[src/rtl/nocr_pack_gen_if.sv]
// Signal bundle between the host, the packet generator and the NoC-router controller.
// The slave modport is the generator's view; the master modport drives it.
interface nocr_pack_gen_if #(
   parameter int DATA_W = 32
);
   logic              req_valid;
   logic              req_ready;
   logic [1:0]        req_dest;
   logic [1:0]        req_type;
   logic [DATA_W-1:0] req_data;
   logic              pack_valid;
   logic              nocr_ready;
   logic [DATA_W+3:0] packet;
   logic              nocr_valid;
   logic              pack_gen_ready;
   logic [DATA_W-1:0] nocr_data;
   logic              nocr_err;
   logic              rsp_valid;
   logic              rsp_ready;
   logic [DATA_W-1:0] rsp_data;
   logic              rsp_err;
   logic              rsp_timeout;
   logic [7:0]        drop_cnt;

   modport slave (
      input  req_valid, req_dest, req_type, req_data,
      input  nocr_ready, nocr_valid, nocr_data, nocr_err, rsp_ready,
      output req_ready, pack_valid, packet, pack_gen_ready,
      output rsp_valid, rsp_data, rsp_err, rsp_timeout, drop_cnt
   );

   modport master (
      output req_valid, req_dest, req_type, req_data,
      output nocr_ready, nocr_valid, nocr_data, nocr_err, rsp_ready,
      input  req_ready, pack_valid, packet, pack_gen_ready,
      input  rsp_valid, rsp_data, rsp_err, rsp_timeout, drop_cnt
   );
endinterface

[src/rtl/nocr_pack_gen.sv]
// Packet generator: queues host requests, sends one packet at a time to the router,
// waits for its response or a timeout, and hands the result back to the host.
module nocr_pack_gen #(
   parameter int DATA_W  = 32,
   parameter int DEPTH   = 4,
   parameter int TIMEOUT = 255
) (
   input logic            clk,
   input logic            reset,
   nocr_pack_gen_if.slave bus
);
   localparam int PW = DATA_W + 4;
   localparam int AW = $clog2(DEPTH);
   localparam int CW = $clog2(DEPTH + 1);
   localparam int TW = $clog2(TIMEOUT + 1);
   localparam logic [TW-1:0] TIMER_LAST = TW'(TIMEOUT - 1);
   localparam logic [CW-1:0] FULL_CNT   = CW'(DEPTH);

   typedef enum logic [1:0] {
      IDLE,
      SEND,
      WAIT_RESP,
      DELIVER
   } state_e;

   state_e            state_q, state_d;
   logic [PW-1:0]     mem_q [DEPTH];
   logic [AW-1:0]     wrPtr_q, rdPtr_q;
   logic [CW-1:0]     count_q;
   logic [TW-1:0]     timer_q;
   logic [DATA_W-1:0] rspData_q;
   logic              rspErr_q;
   logic              rspTimeout_q;
   logic [7:0]        dropCnt_q;

   logic full, empty, push, pop, respHit, timeoutHit, drop;

   // A response arriving on the same cycle as the timeout takes priority.
   assign full       = (count_q == FULL_CNT);
   assign empty      = (count_q == '0);
   assign push       = bus.req_valid && !full;
   assign pop        = (state_q == SEND) && bus.nocr_ready;
   assign respHit    = (state_q == WAIT_RESP) && bus.nocr_valid;
   assign timeoutHit = (state_q == WAIT_RESP) && !bus.nocr_valid && (timer_q == TIMER_LAST);
   assign drop       = bus.nocr_valid && (state_q == IDLE || state_q == SEND);

   always_ff @(posedge clk or posedge reset) begin
      if (reset) begin
         state_q <= IDLE;
      end else begin
         state_q <= state_d;
      end
   end

   always_comb begin
      state_d = state_q;
      case (state_q)
         IDLE:      if (!empty) state_d = SEND;
         SEND:      if (bus.nocr_ready) state_d = WAIT_RESP;
         WAIT_RESP: if (respHit || timeoutHit) state_d = DELIVER;
         DELIVER:   if (bus.rsp_ready) state_d = IDLE;
         default:   state_d = IDLE;
      endcase
   end

   // Request FIFO; the head stays put while SEND waits for the router.
   always_ff @(posedge clk or posedge reset) begin
      if (reset) begin
         for (int i = 0; i < DEPTH; i++) begin
            mem_q[i] <= '0;
         end
         wrPtr_q <= '0;
         rdPtr_q <= '0;
         count_q <= '0;
      end else begin
         if (push) begin
            mem_q[wrPtr_q] <= {bus.req_type, bus.req_dest, bus.req_data};
            wrPtr_q        <= wrPtr_q + AW'(1);
         end
         if (pop) begin
            rdPtr_q <= rdPtr_q + AW'(1);
         end
         if (push && !pop) begin
            count_q <= count_q + CW'(1);
         end else if (pop && !push) begin
            count_q <= count_q - CW'(1);
         end
      end
   end

   always_ff @(posedge clk or posedge reset) begin
      if (reset) begin
         timer_q      <= '0;
         rspData_q    <= '0;
         rspErr_q     <= 1'b0;
         rspTimeout_q <= 1'b0;
         dropCnt_q    <= '0;
      end else begin
         if (pop) begin
            timer_q <= '0;
         end else if (state_q == WAIT_RESP) begin
            timer_q <= timer_q + TW'(1);
         end
         if (respHit) begin
            rspData_q    <= bus.nocr_data;
            rspErr_q     <= bus.nocr_err;
            rspTimeout_q <= 1'b0;
         end else if (timeoutHit) begin
            rspData_q    <= '0;
            rspErr_q     <= 1'b0;
            rspTimeout_q <= 1'b1;
         end
         // Late responses are swallowed here; the counter sticks at its maximum.
         if (drop && dropCnt_q != 8'hFF) begin
            dropCnt_q <= dropCnt_q + 8'd1;
         end
      end
   end

   assign bus.req_ready      = !full;
   assign bus.pack_valid     = (state_q == SEND);
   assign bus.packet         = (state_q == SEND) ? mem_q[rdPtr_q] : '0;
   assign bus.pack_gen_ready = (state_q != DELIVER);
   assign bus.rsp_valid      = (state_q == DELIVER);
   assign bus.rsp_data       = rspData_q;
   assign bus.rsp_err        = rspErr_q;
   assign bus.rsp_timeout    = rspTimeout_q;
   assign bus.drop_cnt       = dropCnt_q;
endmodule

[src/flat_wrapper.sv]
// flat-port wrapper written by rule: the top's interface ports become plain ports
module nocr_pack_gen_flat 
#(
   parameter int DATA_W  = 32,
   parameter int DEPTH   = 4,
   parameter int TIMEOUT = 255
)
  (clk, reset, bus_req_valid, bus_req_dest, bus_req_type, bus_req_data, bus_nocr_ready, bus_nocr_valid, bus_nocr_data, bus_nocr_err, bus_rsp_ready, bus_req_ready, bus_pack_valid, bus_packet, bus_pack_gen_ready, bus_rsp_valid, bus_rsp_data, bus_rsp_err, bus_rsp_timeout, bus_drop_cnt);
  nocr_pack_gen_if #(.DATA_W(DATA_W)) bus_i ();
  input logic clk;
  input logic reset;
  input wire logic [$bits(bus_i.req_valid)-1:0] bus_req_valid;
  input wire logic [$bits(bus_i.req_dest)-1:0] bus_req_dest;
  input wire logic [$bits(bus_i.req_type)-1:0] bus_req_type;
  input wire logic [$bits(bus_i.req_data)-1:0] bus_req_data;
  input wire logic [$bits(bus_i.nocr_ready)-1:0] bus_nocr_ready;
  input wire logic [$bits(bus_i.nocr_valid)-1:0] bus_nocr_valid;
  input wire logic [$bits(bus_i.nocr_data)-1:0] bus_nocr_data;
  input wire logic [$bits(bus_i.nocr_err)-1:0] bus_nocr_err;
  input wire logic [$bits(bus_i.rsp_ready)-1:0] bus_rsp_ready;
  output wire logic [$bits(bus_i.req_ready)-1:0] bus_req_ready;
  output wire logic [$bits(bus_i.pack_valid)-1:0] bus_pack_valid;
  output wire logic [$bits(bus_i.packet)-1:0] bus_packet;
  output wire logic [$bits(bus_i.pack_gen_ready)-1:0] bus_pack_gen_ready;
  output wire logic [$bits(bus_i.rsp_valid)-1:0] bus_rsp_valid;
  output wire logic [$bits(bus_i.rsp_data)-1:0] bus_rsp_data;
  output wire logic [$bits(bus_i.rsp_err)-1:0] bus_rsp_err;
  output wire logic [$bits(bus_i.rsp_timeout)-1:0] bus_rsp_timeout;
  output wire logic [$bits(bus_i.drop_cnt)-1:0] bus_drop_cnt;
  assign bus_i.req_valid = bus_req_valid;
  assign bus_i.req_dest = bus_req_dest;
  assign bus_i.req_type = bus_req_type;
  assign bus_i.req_data = bus_req_data;
  assign bus_i.nocr_ready = bus_nocr_ready;
  assign bus_i.nocr_valid = bus_nocr_valid;
  assign bus_i.nocr_data = bus_nocr_data;
  assign bus_i.nocr_err = bus_nocr_err;
  assign bus_i.rsp_ready = bus_rsp_ready;
  assign bus_req_ready = bus_i.req_ready;
  assign bus_pack_valid = bus_i.pack_valid;
  assign bus_packet = bus_i.packet;
  assign bus_pack_gen_ready = bus_i.pack_gen_ready;
  assign bus_rsp_valid = bus_i.rsp_valid;
  assign bus_rsp_data = bus_i.rsp_data;
  assign bus_rsp_err = bus_i.rsp_err;
  assign bus_rsp_timeout = bus_i.rsp_timeout;
  assign bus_drop_cnt = bus_i.drop_cnt;
  nocr_pack_gen #(.DATA_W(DATA_W), .DEPTH(DEPTH), .TIMEOUT(TIMEOUT)) u_core (.clk(clk), .reset(reset), .bus(bus_i));
endmodule
[config.mk]
export PLATFORM = ihp-sg13g2
export DESIGN_NAME = nocr_pack_gen_flat
export DESIGN_NICKNAME = d
export VERILOG_FILES = /design/src/rtl/nocr_pack_gen_if.sv /design/src/rtl/nocr_pack_gen.sv /design/src/flat_wrapper.sv
export SDC_FILE = /design/constraint.sdc
export NUM_CORES = 1
export LEC_CHECK = 0
export BUFFER_PORTS_ARGS = -buffer_cell sg13g2_buf_2
export CELL_PAD_IN_SITES_DETAIL_PLACEMENT = 2
export CELL_PAD_IN_SITES_GLOBAL_PLACEMENT = 2
export CORE_UTILIZATION = 42
export CTS_CLUSTER_DIAMETER = 120
export DETAILED_ROUTE_END_ITERATION = 10
export PLACE_DENSITY = 0.8
export SETUP_SLACK_MARGIN = 0.5
export SLEW_MARGIN = 20
export SYNTH_ARGS = -nofsm -noshare
export SYNTH_HDL_FRONTEND = slang
export SYNTH_SLANG_ARGS = --single-unit
export TNS_END_PERCENT = 5
[constraint.sdc]
create_clock -name clk -period 6.6 [get_ports clk]
set_input_delay 1.98 -clock clk [delete_from_list [all_inputs] [get_ports clk]]
set_output_delay 1.98 -clock clk [all_outputs]
set_load 0.01 [all_outputs]
After elaboration in Yosys (flattened, before gate mapping)
Index checks and enable logic that the tools add are counted.
{ "classes": {"addsub": 6, "multipliers": 0, "reduce_logical": 22, "muxes": 22, "shift": 0, "bitwise_logic": 2, "n_eq_ne": 11, "div_mod_pow": 0, "n_lt_le_gt_ge": 3} }
{ "op_table": {"columns": ["operator", "n"], "rows": [
  ["bitwise mux 144 bit", 1],
  ["2-to-1 mux 36 bit", 4],
  ["binary-select mux 36 bit (select 2 bit)", 1],
  ["demux 36 bit (select 2 bit)", 1],
  ["2-to-1 mux 32 bit", 2],
  ["adder 8 x 1 -> 8 bit, second input constant", 2],
  ["2-to-1 mux 8 bit", 2],
  ["logical AND 1 bit", 10],
  ["inequality test 2 bit, second input constant", 5],
  ["equality test 8 bit, second input constant", 1],
  ["2-to-1 mux 2 bit", 4],
  ["inequality test 8 bit, second input constant", 1],
  ["one-hot mux 2 bit (4 select lines)", 1],
  ["greater-or-equal comparator 3 bit, second input constant", 2],
  ["2-to-1 mux 3 bit", 2],
  ["inverter 2 -> 3 bit", 2],
  ["nonzero test 2 bit", 3],
  ["adder 2 x 1 -> 2 bit, second input constant", 2],
  ["equality test 2 bit, second input constant", 2],
  ["logical NOT 1 bit", 4],
  ["2-to-1 mux 1 bit", 4],
  ["AND reduction 4 bit", 1],
  ["adder 3 x 1 -> 3 bit, second input constant", 1],
  ["equality test 3 bit, second input constant", 1],
  ["6 further kinds", 7]
]} }
{ "totals": {"romBits": 0, "ramBits": 0, "inputBits": 75, "word_cells": 79, "regBits": 203, "latch_bits": 0, "n_memories": 0} }

Depth between registers and ports, before layout
{ "logic_depth": {"ltp_word": 7, "mapped_depth": 8, "depth_no_buf": 4} }

Least setup slack after synthesis
Ideal clock, no wire load.
{ "synth_timing": {"path_type": "reg-to-output", "from": "register u_core.rdPtr_q[0]", "to": "output bus_packet[26]", "t_arrival_ps": 830, "stages_incl_launch_ff": 6, "setup_slack_ps": 3790, "cell_sequence": "dfrbpq_1 -> buf_1 -> buf_4 -> buf_8 -> mux4_1 -> and2_1"} }
{ "synth_between": {"elab_chain_cells": 5} }
{ "synth_rtl": {"columns": ["item", "line", "rtl"], "rows": [
  ["from (decl)", "nocr_pack_gen.sv:28", "logic [AW-1:0] wrPtr_q, rdPtr_q;"],
  ["from (signal assigned)", "nocr_pack_gen.sv:81", "rdPtr_q <= rdPtr_q + AW'(1);"],
  ["inverter 2 -> 3 bit (implied by the code)", "nocr_pack_gen.sv:122", "assign bus.packet = (state_q == SEND) ? mem_q[rdPtr_q] : '0;"],
  ["binary-select mux 36 bit (select 2 bit)", "nocr_pack_gen.sv:122", null],
  ["2-to-1 mux 36 bit (implied by the code) (2 in a row)", "nocr_pack_gen.sv:122", null],
  ["2-to-1 mux 36 bit", "nocr_pack_gen.sv:122", null],
  ["to (decl)", "flat_wrapper.sv:23", "output wire logic [$bits(bus_i.packet)-1:0] bus_packet;"]
]} }
Every way passes these cells. The select of a mux whose other input is x is not followed.

Worst setup path after layout
{ "layout_timing": {"from": "register u_core.rdPtr_q[0]", "to": "output bus_packet[11]"} }
Same word-level chain as after synthesis.

==> impl_metrics.py <==
metrics = {
    "outcome": {
        "outcome": "finished clean",
    },
    "timing": {
        "post-route-period-util_pct": 57.3,
        "fin_skew_ns": 0.00563,
        "period_minus_slack_ns": 3.78,
        "slew_violations": 0,
        "fin_hold_ws_ns": 0.291,
        "rsz0062_at_grt": "no",
        "clock.fmax_mhz": 264,
        "worst_slack_ns": 2.82,
        "drv_fanout": 0,
        "hold_viol": 0,
        "fin_setup_tns_ns": 0,
        "setup_viol": 0,
        "relSlewSlack_pct": 72.3,
        "tightest_slew_ns": 0.695,
    },
    "setup_path": {
        "worstPathRequired_ns": 4.62,
        "rr_endpoint": "u_core.mem_q[44]",
        "path_class": "flip-flop to primary output",
        "cp-startpoint": "u_core.rdPtr_q[0]",
        "critPathArrivalTime_ns": 1.80,
        "rrSetupSlack_ns": 4.70,
        "cp-end-kind": "primary output",
        "crit_fanout": 8,
        "startpoint_type": "flip-flop",
        "reg2reg_from": "u_core.count_q[0]",
        "r2r_cells": 7,
    },
    "floorplan": {
        "io_pins": 157,
        "taps": 0,
        "core_um2": 40400,
        "die_x_um": 237,
        "die_area_um2": 56300,
        "rows": 53,
        "start_util_pct": 42.5,
        "die_h_um": 237,
    },
    "clock_network": {
        "cts_tree": "built",
        "clock_sinks": 203,
        "cts.reportedPaths.clkPinSlew_ns": 0.03,
        "numCtsBuffers": 31,
        "cts.path.max_buffers": 3,
        "cts_setup_buffers": 0,
        "ctsResizeCount": 0,
        "htree_levels": 2,
        "cts_root_buf": "buf_8",
        "clk_latency_ns": 0.30,
        "ctsHoldBuffers": 0,
    },
    "route": {
        "first_iter_violations": 290,
        "drc": 0,
        "ant_nets": 0,
        "via_count": 5989,
        "wl_per_cell_um": 37.8,
        "first_pass_iters": 4,
        "totalWireLength_um": 34400,
        "viasPerCell": 6.58,
    },
    "place": {
        "dp_hpwl_um": 26600,
        "place_ws_ns": 2.92,
        "place.port_buffers": 156,
        "gp_congestion": 0.579,
    },
    "final_layout": {
        "ff_latch_area_um2": 9940,
        "nets": 984,
        "diodes": 0,
        "final_cell_mix": "dfrbpq_1 (203), buf_2 (156), mux2_1 (145)",
        "final_common_cell": "dfrbpq_1",
        "nFillCells": 2321,
        "postLayoutCoreUtil_pct": 48.9,
        "multiInputGateArea_um2": 6260,
        "area_delta_synth_final_pct": 14.9,
        "drive_above_1_share_pct": 24.6,
    },
    "synth": {
        "ys_types": 36,
        "yosys.area_share.simple_pct": 9.21,
        "synthMuxAreaShare_pct": 23.3,
        "synth_area_um2": 17200,
        "netlist_instances": 682,
        "synth.yosys.seq_area_share_pct": 57.9,
        "synth-seq-cells": 203,
        "synth_compound_area_share_pct": 2.91,
        "syn_avg_cell_area_um2": 25.2,
        "synth_comb_area_leader": "multiplexers",
        "synth-main-ff-cell": "dfrbpq_1",
        "ys_warn_count": 1,
        "yosys.area_share.xor_xnor_pct": 1.01,
        "syn-num-nets": 757,
    },
    "power": {
        "vdd_ir_drop_max_v": 0.00620,
        "power.density_cell_area_nw_per_um2": 264,
        "cellLeakagePower_nw": 1420,
    },
    "grt": {
        "antenna_found_initial": 0,
        "use_metal2_pct": 20.1,
        "grt_util_metal3_pct": 12.6,
        "grt_usage_pct": 8.00,
        "grt_max_degree": 9,
        "grt.busiest_layer": "Metal2",
        "grt_pass1_wl_um": 52700,
        "grt_overflow": 0,
        "first_global_vias": 6913,
        "use_metal4_pct": 0,
    },
    "worst_hold_path": {
        "hold_depth": 1,
        "min_path_type": "flip-flop to flip-flop",
        "worst_hold_path.endpoint": "u_core.bus.drop_cnt[4]",
        "hold_path_startpoint": "u_core.bus.drop_cnt[4]",
    },
    "job": {
        "maxCapViolations": 0,
    },
}
-- critical path, cell delays in order (launching register included) --
cell      delay (ns)
dfrbpq_1        0.23
buf_1           0.31
buf_1           0.43
mux4_1          0.35
and2_1          0.09
buf_2           0.08
-- registers in the layout, indices dropped and copies added (netlist names) --
| name | count |
|---|---|
| u_core.bus.drop_cnt | 8 |
| u_core.bus.rsp_err | 1 |
| u_core.state_q | 2 |
| u_core.count_q | 3 |
| u_core.bus.rsp_data | 32 |
| u_core.mem_q | 144 |
| u_core.bus.rsp_timeout | 1 |
| u_core.timer_q | 8 |
| u_core.wrPtr_q | 2 |
| u_core.rdPtr_q | 2 |
-- synth_stat cells, types with 4 or more instances --
library cell / count / area [µm²]
nor2_1: 12 / 87.1
xnor2_1: 10 / 145
nor3_1: 7 / 63.5
dfrbpq_1: 203 / 9940
nand3_1: 8 / 72.6
mux4_1: 36 / 1370
buf_16: 4 / 181
o21ai_1: 37 / 336
mux2_1: 145 / 2630
nand2_1: 48 / 348
buf_8: 21 / 495
buf_1: 7 / 50.8
buf_2: 11 / 99.8
inv_1: 12 / 65.3
nor2b_1: 4 / 36.3
nand2b_1: 5 / 45.4
a21oi_1: 11 / 99.8
nand2_2: 28 / 305
and2_1: 40 / 363
buf_4: 6 / 87.1
-- worst max-delay path by stage --
stage                                         to  slack, ns  cells past startpoint
after global placement          u_core.mem_q[39]       3.01                      7
after global routing               bus_packet[2]       2.69                      5
after detailed placement         u_core.mem_q[9]       2.92                      7
after CTS                          bus_packet[2]       2.79                      5
after floorplan           u_core.bus.drop_cnt[0]       0.97                      1
final                             bus_packet[11]       2.82                      5
-- metrics by stage --
stage,std cells,area [µm²],power (mW)
5_1_grt,910,19700,5.44
2_1_floorplan,682,17200,3.78
3_3_place_gp,876,18300,4.11
6_report,910,19700,5.22
3_5_place_dp,876,18300,4.19
4_1_cts,910,19700,5.26
-- per-layer routing --
metal	part of all wire [%]	vias up	wire length, µm
Metal1	-	3054	-
Metal2	56	2925	19100
Metal3	44	10	15200
Metal4	0.12	0	42
Metal5	0	-	0
-- area by class of cell --
class | instances | area share (%)
repair buffers | 243 | 10.4
inverters | 12 | 0.331
clock buffers | 34 | 7.26
flip-flops and latches | 203 | 50.4
multi-input cells | 418 | 31.7
-- cell families (layout without fill, tap and decap cells) --
family / count (synthesis) / after routing
flip-flops: 203 / 203
XOR/XNOR: 12 / 12
AO/OA/AOI/OAI: 53 / 53
AND/OR/NAND/NOR: 172 / 172
buffers and inverters: 61 / 289
multiplexers: 181 / 181
-- power breakdown --
| group | switching [mW] | internal (mW) | total [mW] |
|---|---|---|---|
| Combinational | 0.590 | 0.841 | 1.43 |
| Sequential | 0.254 | 2.48 | 2.74 |
| Clock | 0.359 | 0.690 | 1.05 |
| Total | 1.20 | 4.01 | 5.22 |
Note: power is estimated with default switching activity, not from simulation.
